<file path="config.mk">
export PLATFORM = ihp-sg13g2
export DESIGN_NAME = execute_stage
export DESIGN_NICKNAME = d
export VERILOG_FILES = /design/src/rtl/execute_stage.sv
export SDC_FILE = /design/constraint.sdc
export NUM_CORES = 1
export LEC_CHECK = 0
export BUFFER_PORTS_ARGS = -buffer_cell sg13g2_buf_1
export CORE_ASPECT_RATIO = 0.6
export CORE_MARGIN = 20
export CORE_UTILIZATION = 39
export CTS_BUF_LIST = sg13g2_buf_8
export DETAILED_ROUTE_END_ITERATION = 16
export PLACE_DENSITY = 0.53
export SYNTH_ARGS = -nofsm -noshare
export SYNTH_HDL_FRONTEND = slang
export SYNTH_SLANG_ARGS = --single-unit
</file>
<file path="constraint.sdc">
create_clock -name clk -period 3.3 [get_ports clk]
set_clock_uncertainty 0.05 [all_clocks]
set_input_delay 0.33 -clock clk [delete_from_list [all_inputs] [get_ports clk]]
set_output_delay 0.33 -clock clk [all_outputs]
set_load 0.01 [all_outputs]
</file>
<file path="src/rtl/execute_stage.sv">
// Execute stage: single-cycle ALU ops plus an iterative 16x16 signed multiply,
// with registered result and memory-access controls for the next stage.
module execute_stage #(
  parameter int unsigned DATA_W = 16,
  parameter int unsigned DATA_A = 11
) (
  input  logic              clk,
  input  logic              reset,
  input  logic              enable,
  input  logic              in_valid,
  output logic              in_ready,
  input  logic [3:0]        op,
  input  logic [31:0]       operand_a,
  input  logic [31:0]       operand_b,
  input  logic [DATA_W-1:0] store_data,
  input  logic              mem_read_in,
  input  logic              mem_write_in,
  output logic [31:0]       result,
  output logic              out_valid,
  output logic              overflow,
  output logic [DATA_A-1:0] datamem_address,
  output logic [DATA_W-1:0] datamem_data,
  output logic              ctr_datamem_MR,
  output logic              ctr_datamem_MW,
  output logic              busy
);
  localparam int unsigned XLEN  = 32;
  localparam int unsigned MUL_W = 16;
  localparam int unsigned CNT_W = 4;
  localparam logic [3:0]  OP_MUL = 4'd9;

  typedef enum logic {IDLE, MUL} state_t;

  state_t             state_q, state_d;
  logic [XLEN-1:0]    result_q, result_d;
  logic               out_valid_q, out_valid_d;
  logic               overflow_q, overflow_d;
  logic [DATA_A-1:0]  addr_q, addr_d;
  logic [DATA_W-1:0]  data_q, data_d;
  logic               mr_q, mr_d;
  logic               mw_q, mw_d;
  logic [CNT_W-1:0]   cnt_q, cnt_d;
  logic [XLEN-1:0]    acc_q, acc_d;
  logic [XLEN-1:0]    mcand_q, mcand_d;
  logic [MUL_W-1:0]   mplr_q, mplr_d;
  logic [DATA_W-1:0]  store_q, store_d;

  logic [XLEN-1:0]    alu_res;
  logic               alu_ovf;
  logic [XLEN-1:0]    partial;
  logic [XLEN-1:0]    acc_next;

  // Single-cycle ALU; overflow only meaningful for ADD/SUB
  always_comb begin
    alu_res = '0;
    alu_ovf = 1'b0;
    unique case (op)
      4'd0: begin
        alu_res = operand_a + operand_b;
        alu_ovf = (operand_a[31] == operand_b[31]) && (alu_res[31] != operand_a[31]);
      end
      4'd1: begin
        alu_res = operand_a - operand_b;
        alu_ovf = (operand_a[31] != operand_b[31]) && (alu_res[31] != operand_a[31]);
      end
      4'd2:  alu_res = operand_a & operand_b;
      4'd3:  alu_res = operand_a | operand_b;
      4'd4:  alu_res = operand_a ^ operand_b;
      4'd5:  alu_res = XLEN'($signed(operand_a) < $signed(operand_b));
      4'd6:  alu_res = operand_a << operand_b[4:0];
      4'd7:  alu_res = operand_a >> operand_b[4:0];
      4'd8:  alu_res = XLEN'($signed(operand_a) >>> operand_b[4:0]);
      4'd10: alu_res = operand_b;
      default: alu_res = '0;
    endcase
  end

  // Shift-add step; the multiplier MSB carries negative weight (signed operand)
  always_comb begin
    partial  = mplr_q[0] ? mcand_q : '0;
    acc_next = (cnt_q == CNT_W'(MUL_W - 1)) ? (acc_q - partial) : (acc_q + partial);
  end

  always_comb begin
    state_d     = state_q;
    result_d    = result_q;
    out_valid_d = out_valid_q;
    overflow_d  = overflow_q;
    addr_d      = addr_q;
    data_d      = data_q;
    mr_d        = mr_q;
    mw_d        = mw_q;
    cnt_d       = cnt_q;
    acc_d       = acc_q;
    mcand_d     = mcand_q;
    mplr_d      = mplr_q;
    store_d     = store_q;
    if (enable) begin
      out_valid_d = 1'b0;
      mr_d        = 1'b0;
      mw_d        = 1'b0;
      unique case (state_q)
        IDLE: begin
          if (in_valid) begin
            if (op == OP_MUL) begin
              state_d = MUL;
              mcand_d = XLEN'($signed(operand_a[MUL_W-1:0]));
              mplr_d  = operand_b[MUL_W-1:0];
              cnt_d   = '0;
              acc_d   = '0;
              store_d = store_data;
            end else begin
              result_d    = alu_res;
              overflow_d  = alu_ovf;
              out_valid_d = 1'b1;
              addr_d      = alu_res[DATA_A-1:0];
              data_d      = store_data;
              mr_d        = mem_read_in & ~mem_write_in;
              mw_d        = mem_write_in & ~mem_read_in;
            end
          end
        end
        MUL: begin
          acc_d   = acc_next;
          mcand_d = mcand_q << 1;
          mplr_d  = mplr_q >> 1;
          cnt_d   = cnt_q + CNT_W'(1);
          if (cnt_q == CNT_W'(MUL_W - 1)) begin
            state_d     = IDLE;
            result_d    = acc_next;
            overflow_d  = 1'b0;
            out_valid_d = 1'b1;
            addr_d      = acc_next[DATA_A-1:0];
            data_d      = store_q;
          end
        end
        default: state_d = IDLE;
      endcase
    end
  end

  always_ff @(posedge clk) begin
    if (reset) begin
      state_q     <= IDLE;
      result_q    <= '0;
      out_valid_q <= 1'b0;
      overflow_q  <= 1'b0;
      addr_q      <= '0;
      data_q      <= '0;
      mr_q        <= 1'b0;
      mw_q        <= 1'b0;
      cnt_q       <= '0;
      acc_q       <= '0;
      mcand_q     <= '0;
      mplr_q      <= '0;
      store_q     <= '0;
    end else begin
      state_q     <= state_d;
      result_q    <= result_d;
      out_valid_q <= out_valid_d;
      overflow_q  <= overflow_d;
      addr_q      <= addr_d;
      data_q      <= data_d;
      mr_q        <= mr_d;
      mw_q        <= mw_d;
      cnt_q       <= cnt_d;
      acc_q       <= acc_d;
      mcand_q     <= mcand_d;
      mplr_q      <= mplr_d;
      store_q     <= store_d;
    end
  end

  assign in_ready        = (state_q == IDLE);
  assign busy            = (state_q == MUL);
  assign result          = result_q;
  assign out_valid       = out_valid_q;
  assign overflow        = overflow_q;
  assign datamem_address = addr_q;
  assign datamem_data    = data_q;
  assign ctr_datamem_MR  = mr_q;
  assign ctr_datamem_MW  = mw_q;

endmodule

</file>
<file path="ihp-sg13g2_excerpts/config.mk">
# Excerpt of ihp-sg13g2/config.mk
# The design's config.mk overrides what is set with ?=.
export DONT_USE_CELLS += \
sg13g2_lgcp_1 \
sg13g2_sighold \
sg13g2_slgcp_1 \
sg13g2_dfrbp_2
export IO_PLACER_V ?= Metal2
export IO_PLACER_H ?= Metal3
export CORE_MARGIN ?= 17.5
export PLACE_DENSITY ?= 0.65
export MIN_ROUTING_LAYER    ?= Metal2
export MAX_ROUTING_LAYER    ?= Metal5
</file>
<file path="ihp-sg13g2_excerpts/tech.lef">
# Excerpt of ihp-sg13g2/lef/sg13g2_tech.lef
LAYER Metal1
  TYPE ROUTING ;
  DIRECTION HORIZONTAL ;
  PITCH 0.42 ;
  WIDTH 0.16 ;
END Metal1
LAYER Metal2
  TYPE ROUTING ;
  DIRECTION VERTICAL ;
  PITCH 0.48 ;
  WIDTH 0.20 ;
END Metal2
LAYER Metal3
  TYPE ROUTING ;
  DIRECTION HORIZONTAL ;
  PITCH 0.42 ;
  WIDTH 0.20 ;
END Metal3
LAYER Metal4
  TYPE ROUTING ;
  DIRECTION VERTICAL ;
  PITCH 0.48 ;
  WIDTH 0.20 ;
END Metal4
LAYER Metal5
  TYPE ROUTING ;
  DIRECTION HORIZONTAL ;
  PITCH 0.42 ;
  WIDTH 0.20 ;
END Metal5
# Excerpt of ihp-sg13g2/lef/sg13g2_stdcell.lef
SITE CoreSite
  CLASS CORE ;
  SIZE 0.48 BY 3.78 ;
END CoreSite
</file>
<file path="ihp-sg13g2_excerpts/setRC.tcl">
# Excerpt of ihp-sg13g2/setRC.tcl
# Resistance in kohm and capacitance in pF, per um of wire. Final timing uses extracted values instead.
set_layer_rc -layer Metal2 -resistance 2.53519E-03 -capacitance 1.69121E-04
set_layer_rc -layer Metal3 -resistance 1.54329E-03 -capacitance 1.82832E-04
set_layer_rc -layer Metal4 -resistance 6.31424E-04 -capacitance 1.66454E-04
set_layer_rc -layer Metal5 -resistance 6.84051E-04 -capacitance 8.57431E-05
set_wire_rc -signal -resistance 2.07259E-03 -capacitance 1.73072E-04
set_wire_rc -clock -resistance 2.48603E-03 -capacitance 1.44812E-04
</file>
<file path="ihp-sg13g2_excerpts/cells.lib">
/* An excerpt, not the whole library; the values are those that the flow read. Cells: for some kinds
   of gate, the type with the most instances after synthesis. Some cells of the worst setup path
   after synthesis are included. Some of that path's arcs have their delay table, with only the
   index points near the path's slews and loads. Where several tables fit an arc's edges, the
   slowest sets its delay; tables that set no delay on this path are left out. Further tables are
   examples, with their first few index points only. Everything else is left out. */
/* ihp-sg13g2/lib/sg13g2_stdcell_typ_1p20V_25C.lib */
library (sg13g2_stdcell_typ_1p20V_25C) {
  delay_model : table_lookup;
  capacitive_load_unit (1,pf);
  leakage_power_unit : "1pW";
  time_unit : "1ns";
  voltage_unit : "1V";
  nom_temperature : 25;
  nom_voltage : 1.2;
  operating_conditions (sg13g2_stdcell_typ_1p20V_25C) {
    process : 1;
    temperature : 25;
    voltage : 1.2;
  }
  power_lut_template (POWER_7x7ds1) {
    variable_1 : input_transition_time;
    variable_2 : total_output_net_capacitance;
  }
  lu_table_template (TIMING_DELAY_7x7ds1) {
    variable_1 : input_net_transition;
    variable_2 : total_output_net_capacitance;
  }
  cell (sg13g2_a21o_2) {
    area : 14.5152;
    pin (X) {
      direction : "output";
      function : "((A1*A2)+B1)";
      timing () {
        related_pin : "B1";
        timing_sense : positive_unate;
        timing_type : combinational;
        when : "(A1 * !A2)";
        cell_rise (TIMING_DELAY_7x7ds1) {
          index_1 ("0.174, 0.3294");
          index_2 ("0.001, 0.0468");
          values ( \
            "0.116477, 0.192599", \
            "0.149992, 0.231848" \
          );
        }
      }
    }
    pin (A1) {
      direction : "input";
      capacitance : 0.00289873;
    }
    pin (A2) {
      direction : "input";
      capacitance : 0.00289238;
    }
    pin (B1) {
      direction : "input";
      capacitance : 0.00274853;
    }
  }
  cell (sg13g2_and3_1) {
    area : 12.7008;
    pin (X) {
      direction : "output";
      function : "(A*B*C)";
      timing () {
        related_pin : "B";
        timing_sense : positive_unate;
        timing_type : combinational;
        cell_rise (TIMING_DELAY_7x7ds1) {
          index_1 ("0.0966, 0.174, 0.3294");
          index_2 ("0.001, 0.0234");
          values ( \
            "0.129781, 0.205969", \
            "0.152556, 0.230409", \
            "0.186527, 0.267492" \
          );
        }
      }
    }
    pin (A) {
      direction : "input";
      capacitance : 0.00253572;
    }
    pin (B) {
      direction : "input";
      capacitance : 0.00251441;
    }
    pin (C) {
      direction : "input";
      capacitance : 0.00252248;
    }
  }
  cell (sg13g2_buf_1) {
    area : 7.2576;
    cell_leakage_power : 110.317;
    pin (X) {
      direction : "output";
      function : "A";
    }
    pin (A) {
      direction : "input";
      capacitance : 0.00226339;
    }
  }
  cell (sg13g2_buf_2) {
    area : 9.072;
    pin (X) {
      direction : "output";
      function : "A";
      timing () {
        related_pin : "A";
        timing_sense : positive_unate;
        timing_type : combinational;
        cell_rise (TIMING_DELAY_7x7ds1) {
          index_1 ("0.0186, 0.0966, 0.174");
          index_2 ("0.001, 0.0468");
          values ( \
            "0.0560683, 0.126202", \
            "0.0935084, 0.164723", \
            "0.117733, 0.190429" \
          );
        }
      }
    }
    pin (A) {
      direction : "input";
      capacitance : 0.00261926;
    }
  }
  cell (sg13g2_dfrbpq_1) {
    area : 48.9888;
    pin (Q) {
      direction : "output";
      function : "IQ";
      timing () {
        related_pin : "CLK";
        timing_sense : non_unate;
        timing_type : rising_edge;
        cell_fall (TIMING_DELAY_7x7ds1) {
          index_1 ("0.0186, 0.0966");
          index_2 ("0.001, 0.0234");
          values ( \
            "0.154285, 0.209118", \
            "0.191894, 0.246853" \
          );
        }
      }
    }
    pin (CLK) {
      direction : "input";
      capacitance : 0.00276968;
    }
    pin (D) {
      direction : "input";
      capacitance : 0.00141962;
    }
    pin (RESET_B) {
      direction : "input";
      capacitance : 0.00508666;
    }
    ff (IQ,IQN) {
      clear : "RESET_B'";
      clocked_on : "CLK";
      next_state : "D";
    }
  }
  cell (sg13g2_nand2_1) {
    area : 7.2576;
    cell_leakage_power : 81.2456;
    pin (Y) {
      direction : "output";
      function : "!(A*B)";
    }
    pin (A) {
      direction : "input";
      capacitance : 0.00288593;
    }
    pin (B) {
      direction : "input";
      capacitance : 0.00297812;
    }
  }
  cell (sg13g2_nand4_1) {
    area : 10.8864;
    pin (Y) {
      direction : "output";
      function : "!(A*B*C*D)";
      timing () {
        related_pin : "B";
        timing_sense : negative_unate;
        timing_type : combinational;
        cell_fall (TIMING_DELAY_7x7ds1) {
          index_1 ("0.174, 0.3294, 0.6408");
          index_2 ("0.001, 0.0234");
          values ( \
            "0.115536, 0.311595", \
            "0.142168, 0.366828", \
            "0.179651, 0.458491" \
          );
        }
      }
    }
    pin (A) {
      direction : "input";
      capacitance : 0.00287103;
    }
    pin (B) {
      direction : "input";
      capacitance : 0.00301034;
    }
    pin (C) {
      direction : "input";
      capacitance : 0.00302907;
    }
    pin (D) {
      direction : "input";
      capacitance : 0.00299934;
    }
  }
  cell (sg13g2_nor2_1) {
    area : 7.2576;
    cell_leakage_power : 82.9235;
    pin (Y) {
      direction : "output";
      function : "!(A+B)";
      internal_power () {
        related_pin : "B";
        rise_power (POWER_7x7ds1) {
          index_1 ("0.0186, 0.0966");
          index_2 ("0.001, 0.0234, 0.039");
          values ( \
            "0.00214703, 0.00254861, 0.00255102", \
            "0.00206685, 0.00230515, 0.00233929" \
          );
        }
      }
    }
    pin (A) {
      direction : "input";
      capacitance : 0.00304068;
    }
    pin (B) {
      direction : "input";
      capacitance : 0.00291906;
    }
  }
  cell (sg13g2_nor4_2) {
    area : 21.7728;
    pin (Y) {
      direction : "output";
      function : "!(A+B+C+D)";
      timing () {
        related_pin : "B";
        timing_sense : negative_unate;
        timing_type : combinational;
        cell_fall (TIMING_DELAY_7x7ds1) {
          index_1 ("0.0966, 0.174, 0.3294");
          index_2 ("0.001, 0.0468, 0.078");
          values ( \
            "0.0602531, 0.130685, 0.167733", \
            "0.0791979, 0.167678, 0.210402", \
            "0.105038, 0.224296, 0.277721" \
          );
        }
      }
    }
    pin (A) {
      direction : "input";
      capacitance : 0.00575888;
    }
    pin (B) {
      direction : "input";
      capacitance : 0.00571716;
    }
    pin (C) {
      direction : "input";
      capacitance : 0.00567206;
    }
    pin (D) {
      direction : "input";
      capacitance : 0.00553397;
    }
  }
  cell (sg13g2_o21ai_1) {
    area : 9.072;
    cell_leakage_power : 126.64;
    pin (Y) {
      direction : "output";
      function : "!((A1+A2)*B1)";
      timing () {
        related_pin : "A1";
        timing_sense : negative_unate;
        timing_type : combinational;
        cell_rise (TIMING_DELAY_7x7ds1) {
          index_1 ("0.0186, 0.0966");
          index_2 ("0.001, 0.0234");
          values ( \
            "0.0668415, 0.223627", \
            "0.0953483, 0.256032" \
          );
        }
      }
    }
    pin (A1) {
      direction : "input";
      capacitance : 0.00337155;
    }
    pin (A2) {
      direction : "input";
      capacitance : 0.0033406;
    }
    pin (B1) {
      direction : "input";
      capacitance : 0.00320963;
    }
  }
}
</file>
======== Word-level counts from Yosys, hierarchy flattened ========
Index checks and enable logic that the tools add are counted.
storage, ports and cells
  register bits after elaboration ......... 164
  input port bits ......................... 90
  output and inout bits ................... 65
  logic and storage cells ................. 101
cells by class
  $add $sub $neg .......................... 5
  magnitude comparators ................... 1
  equal/unequal tests ..................... 19
  shift operators ......................... 3
  multiplexer cells ....................... 46
  bitwise operators ....................... 8
  reductions and logical operators ........ 6
operators by type and width
  kind                number
  $pmux 32 s10        1
  $mux 32             9
  $pmux 32 s2         3
  $mux 16             5
  $add 32x32->32      2
  $pmux 16 s2         2
  $sub 32x32->32      2
  $mux 11             3
  $and 32x32->32      1
  $lt 32x32->1        1
  $or 32x32->32       1
  $shl 32x5->32       1
  $shr 32x5->32       1
  $sshr 32x5->32      1
  $xor 32x32->32      1
  $pmux 11 s2         1
  $eq 4x3->1 const B  4
  $eq 4x4->1 const B  4
  $mux 1              15
  $eq 4x2->1 const B  2
  $mux 4              2
  $pmux 1 s2          4
  $pmux 4 s2          1
  $reduce_and 4->1    2
  other kinds (11)    19

======== Logic depth before layout (Yosys ltp) ========
  depth in word-level cells ............... 7
  gate-level depth with buffers ........... 23
  gate-level depth less buffers ........... 17

======== Least setup slack after synthesis ========
Ideal clock, no wire load.
  path type ............................... register -> register
  start ................................... register mcand_q[1]
  end ..................................... register acc_q[29]
  library setup time ...................... 0.127 ns
  arrival time ............................ 2.885 ns
  data required time ...................... 3.123 ns
  slack ................................... 0.238 ns
  cell stages (with the launch flop) ...... 22
  buffers on the path ..................... 4
  period minus slack after synthesis ...... 3.062 ns
  path through ............................ dfrbpq_1 buf_16 nor4_2 nand4_1 buf_4 o21ai_1 mux2_2 xor2_1 and3_1 a21o_1 buf_2 a221oi_1 nor4_2 nor4_2 nor4_2 a21o_2 nand3_1 buf_1 and4_1 nor3_2 mux2_1 o21ai_1
between the ends
  word-level cells in the longest chain between the ends .. 4
  elaborated cells on any way between the ends .. 5
  classes of those cells .................. add/sub: 2; mux: 3
RTL lines
  element                                                  RTL line  RTL
  from (decl)                                              44        logic [XLEN-1:0] mcand_q, mcand_d;
  from (signal assigned)                                   168       mcand_q <= mcand_d;
  $mux 32 (*)                                              80        partial = mplr_q[0] ? mcand_q : '0;
  $add 32x32->32 / $sub 32x32->32 (equally long branches)  81        acc_next = (cnt_q == CNT_W'(MUL_W - 1)) ? (acc_q - partial) : (acc_q + partial);
  $mux 32 (*)                                              81
  $pmux 32 s2 (*)                                          102       unique case (state_q)
  to (signal assigned)                                     153       acc_q <= '0;
  to (signal assigned)                                     167       acc_q <= acc_d;
  to (decl)                                                43        logic [XLEN-1:0] acc_q, acc_d;
Mark *: on every way between the ends. The rest lies on a longest branch, timed or not.
A chain may end at the register's enable or synchronous reset.

======== Worst setup path after layout ========
  start ................................... register mcand_q[3]
  end ..................................... register acc_q[29]
The elaborated chain is that of the path after synthesis.

======== The excerpt's cells in the synthesized netlist ========
instances and area
  cell type                      number  area of all instances (µm²)
  nor2_1                         424     3077.2
  buf_1                          328     2380.5
  o21ai_1                        316     2866.8
  nand2_1                        241     1749.1
  dfrbpq_1                       153     7495.3
  buf_2                          30      272.2
  nand4_1                        15      163.3
  and3_1                         13      165.1
  nor4_2                         8       174.2
  a21o_2                         1       14.5
  types not in the excerpt (30)  1283    14735.2
  all cells                      2812    33093.3

======== Cell delays on the worst setup path before layout ========
Ideal clock, no wire load.
start of the path
  path type ............................... register -> register
  clock arrival at the launching flip-flop .. 0.0000 ns
arcs
  cell type  timing arc  edge in and out  input transition (ns)  load capacitance (pF)  cell delay (ns)
  dfrbpq_1   CLK -> Q    rise -> fall     0.0000                 0.0168                 0.1839
  buf_16     A -> X      fall -> fall     0.0597                 0.0303                 0.0879
  nor4_2     B -> Y      fall -> rise     0.0230                 0.0147                 0.1903
  nand4_1    B -> Y      rise -> fall     0.1839                 0.0036                 0.1397
  buf_4      A -> X      fall -> fall     0.0966                 0.0314                 0.1212
  o21ai_1    A1 -> Y     fall -> rise     0.0407                 0.0051                 0.1037
  mux2_2     S -> X      rise -> fall     0.0897                 0.0107                 0.2071
  xor2_1     B -> X      fall -> rise     0.0484                 0.0113                 0.1226
  and3_1     B -> X      rise -> rise     0.1234                 0.0052                 0.1522
  a21o_1     A1 -> X     rise -> rise     0.0426                 0.0027                 0.0970
  buf_2      A -> X      rise -> rise     0.0278                 0.0190                 0.0882
  a221oi_1   A2 -> Y     rise -> fall     0.0503                 0.0082                 0.1015
  nor4_2     B -> Y      fall -> rise     0.0957                 0.0114                 0.1941
  nor4_2     B -> Y      rise -> fall     0.1610                 0.0058                 0.0850
  nor4_2     A -> Y      fall -> rise     0.0534                 0.0216                 0.2463
  a21o_2     B1 -> X     rise -> rise     0.2427                 0.0086                 0.1443
  nand3_1    B -> Y      rise -> fall     0.0413                 0.0022                 0.0685
  buf_1      A -> X      fall -> fall     0.0497                 0.0108                 0.0903
  and4_1     B -> X      fall -> fall     0.0438                 0.0058                 0.0934
  nor3_2     B -> Y      fall -> rise     0.0331                 0.0102                 0.1106
  mux2_1     S -> X      rise -> fall     0.1038                 0.0033                 0.1807
  o21ai_1    A1 -> Y     fall -> rise     0.0366                 0.0014                 0.0763
at the end point
  arrival time ............................ 2.8848 ns
  data required time ...................... 3.1229 ns
  slack ................................... 0.2380 ns

==> summary.txt <==
Global route
  – Initial antenna violation count: 1
  – Global route overflow: 0
  – Pin count of the biggest net entering global routing: 17
  – Vias in the first global route: 21.5k
  – Overall global routing resource usage: 0.127
  – First-pass GRT wire length: 160 mm

Synth
  – Distinct cell type count after synthesis: 40
  – Syn_area_per_cell: 11.8 um2
  – Mapped cell area: 33100 um2
  – Yosys warnings: 1
  – Post-synthesis sequential area ratio: 0.226
  – Area share of the largest cell type after synthesis: 0.226
  – Seq cells post-synth: 153
  – Synth area leader: dfrbpq_1
  – Cells after synthesis: 2812
  – Synth area leaders: dfrbpq_1 (23%), nor2_1 (9.3%), o21ai_1 (8.7%)

STA
  – Max-fanout violation count: 1
  – Period utilization: 0.986
  – Worst hold slack: 0.135 ns
  – Maximum clock frequency: 307 MHz
  – RSZ-0062 raised after global routing: yes
  – Crit path time final: 3.25 ns
  – Max-slew violations: 0
  – Total negative slack: 0 ns
  – Setup Viol. Count Final: 0
  – Headroom to the max-slew limit: 0.770
  – Fin. Hold Viols: 0
  – Transition time at the pin with the least slew margin: about 0.58 ns
  – Setup ws final: 0.0450 ns

Worst hold path
  – Hold Path Origin: store_data[11]
  – Worst hold path type: primary input to flop

Route
  – DR vias/cell: about 6.6
  – DR WL/cell: about 34 um
  – Drt total wl: about 110 mm
  – Metal3 wire len: 58.9 mm
  – DRC viols: 0
  – DR WL Metal4: just under 5 mm
  – Iter 0 DRT Violations: ~1.5k
  – Metal2 WL: 45.0 mm
  – Drt pass-1 iters: 5
  – ANT nets after route: 0
  – Vias: 21.6k

Place
  – Cell total after placement: a little over 3k
  – HPWL after DPL: roughly 90 mm
  – Area after DPL: 35100 um2
  – Placer congestion estimate: 0.656
  – Worst slack at placement: -0.0886 ns
  – Port Buffers: 154

Final layout
  – Ant diodes: 0
  – Post-route non-filler standard cell count: 3256
  – Final Util: 0.450
  – Final instance area: roughly 37000 um2
  – Syn-to-layout area delta: 12.1%
  – Layout cell share with drive strength beyond 1: 0.0399
  – Filler instances: 5317
  – Layout Nets: 3341

Floorplanning
  – Die outline area: 111000 um2
  – Site Rows: 58
  – Tap Cells: 0
  – Core area: 82400 um2
  – Die X: 416 um
  – Initial Util: 0.402
  – Die height: 266 um
  – I/O Pins: approximately 160

Worst setup path
  – Delay-heaviest family, CP: simple AND/OR/NAND/NOR gates
  – Crit path DAT: roughly 3.4 ns
  – Maximum fanout along the worst path: 4
  – CP cell instances: or4_1 -> buf_2 -> nor4_1 -> or3_1 -> a21oi_2 -> nor2_2 -> nand4_1 -> buf_2 -> a21oi_2 -> o21ai_1 -> o21ai_1 -> buf_2 -> nor4_2 -> nor4_2 -> a21o_2 -> nand3_1 -> and4_1 -> nor3_2 -> mux2_1 -> o21ai_1
  – Crit path capture type: flop
  – Critical Path Slowest Stage Cell: or4_1
  – Crit. Startpoint: mcand_q[3]$_SDFFE_PP0P_
  – Critical path required time: 3.45 ns
  – Critical path buffer and inverter count: 3
  – CP Launch Type: flop
  – Worst stage delay on the critical path: about 0.24 ns
  – Crit Path Category: flop to flop
  – Reg2reg start: mcand_q[3]$_SDFFE_PP0P_

Power
  – Int Pwr: 4.20 mW
  – Combinational Power Share: 0.251
  – Clock power share: 0.302
  – Static leakage: 2950 nW
  – Sw Ratio: 0.279
  – Final Total Pwr: 5.83 mW
  – Pwr/cell area: 157 nW/um2
  – Peak supply drop: 4.35 mV
  – Sequential share of power: 0.447
  – P_sw: 1.63 mW

Run status
  – Failing checks: fanout limit
  – Status: finished, violations left

Clock network
  – Skew-Pair Late Insertion Delay: approximately 0.32 ns
  – CTS tree: built
  – Root Buffer: buf_8
  – Htree depth: 5
  – Num CTS Buffers: 49
  – Clock Sinks: 153
  – Worst-path clk slew: about 0.030 ns
  – CTS Buffer Depth: 3

Run
  – Max cap viols: 0
==> sequential cells by signal, summed over array words and instances (netlist names), 4 cells and up <==
| name | flops |
|---|---|
| acc_q | 32 |
| mcand_q | 32 |
| result | 32 |
| datamem_data | 16 |
| mplr_q | 16 |
| store_q | 16 |
| cnt_q | 4 |
==> area by class of cell <==
cell class | count | area (um2) | share of cell area
clock buffer | 49 | 1160 | 0.0312
inverter | 83 | 452 | 0.0122
timing repair buffer | 611 | 4570 | 0.123
sequential | 153 | 7500 | 0.202
multi-input combinational | 2200 | 22300 | 0.600
tie | 153 | 1110 | 0.0299
clock inverter | 7 | 38.1 | 0.00103
==> cell usage after synthesis (all sizes together) <==
cell and n:
a22oi 83, o21ai 316, and3 14, nor2 427
inv 83, nand4 15, a21o 44, and2 48
nor2b 44, or4 4, xnor2 86, nor4 18
nand2b 55, nand3 57, nor3 138, a21oi 225
mux4 2, nand2 242, dfrbpq 153, tiehi 1
mux2 132, and4 7, buf 375, a221oi 127
nand3b 12, or2 33, or3 15, xor2 56
==> worst reg2reg max path: stages, from the launching register on <==
cell and delay [ns]:
dfrbpq_1 0.19, or4_1 0.24, buf_2 0.11, nor4_1 0.21
or3_1 0.16, a21oi_2 0.10, nor2_2 0.08, nand4_1 0.15
buf_2 0.13, a21oi_2 0.13, o21ai_1 0.17, o21ai_1 0.22
buf_2 0.14, nor4_2 0.04, nor4_2 0.20, a21o_2 0.15
nand3_1 0.14, and4_1 0.13, nor3_2 0.13, mux2_1 0.19
o21ai_1 0.08
==> worst paths after layout <==
path | end | slack [ns] | cells after the start
setup / recovery | acc_q[29]$_SDFFE_PP0P_ | 0.05 | 20
hold / removal | store_q[11]$_SDFFE_PP0P_ | 0.13 | 3
setup reg to reg | acc_q[29]$_SDFFE_PP0P_ | 0.05 | 20
hold reg to reg | store_q[13]$_SDFFE_PP0P_ | 0.25 | 2
==> layer usage <==
layer / up-vias / global-route usage / share of wire
Metal1: 10518 / - / -
Metal3: 867 / 0.248 / 0.53
Metal2: 10144 / 0.244 / 0.40
Metal4: 85 / 0.00293 / 0.044
Metal5: - / 0.00950 / 0.024
==> cell families (layout without fill, tap and decap cells) <==
group / Yosys count / after routing / share of synthesized area
AOI/OAI and AO/OA: 795 / 795 / 0.249
xor gates and xnor gates: 142 / 142 / 0.0623
buffers and inverters: 458 / 750 / 0.103
DFF: 153 / 153 / 0.226
muxes: 134 / 134 / 0.0747
other: 1 / 153 / 0.000219
and+or+nand+nor: 1129 / 1129 / 0.285
==> placed cells by master, fill, tap and decap left out, types with 2 or more instances in the layout <==
master and count:
or2_1 33, tiehi 153, nor3_1 131, nand4_1 15, nand2_1 239, and2_1 47
a221oi_1 127, a21o_1 42, xnor2_1 86, nor2b_1 43, nand3b_1 12, inv_1 90
or3_1 15, a22oi_1 83, or4_1 4, and4_1 6, mux4_1 2, nor3_2 7
a21o_2 2, nor2_1 422, nand2_2 3, buf_8 52, and3_1 13, nor4_2 9
a21oi_2 6, dfrbpq_1 148, buf_4 3, xor2_1 56, dfrbpq_2 5, nand2b_1 55
buf_1 572, nand3_1 57, a21oi_1 219, mux2_1 131, nor4_1 9, o21ai_1 316
nor2_2 5, buf_2 33
==> what timing repair did <==
action                                  4_1_cts  5_1_grt
endpoints found under the setup margin        0       19
setup buffers                                 0       90
endpoints found under the hold margin         0        0
resized for setup                             0       36
hold buffers                                  0        0
==> power by group through the flow <==
stage | sequential (mW) | combinational, mW | clock (mW)
final | 2.60 | 1.46 | 1.76
after floorplan | 2.62 | 0.954 | 0
after global placement | 2.62 | 1.38 | 0
after CTS | 2.60 | 1.40 | 1.78
after detailed placement | 2.63 | 1.39 | 0
after global routing | 2.61 | 1.57 | 1.87
Power figures use the tool's default switching activity.
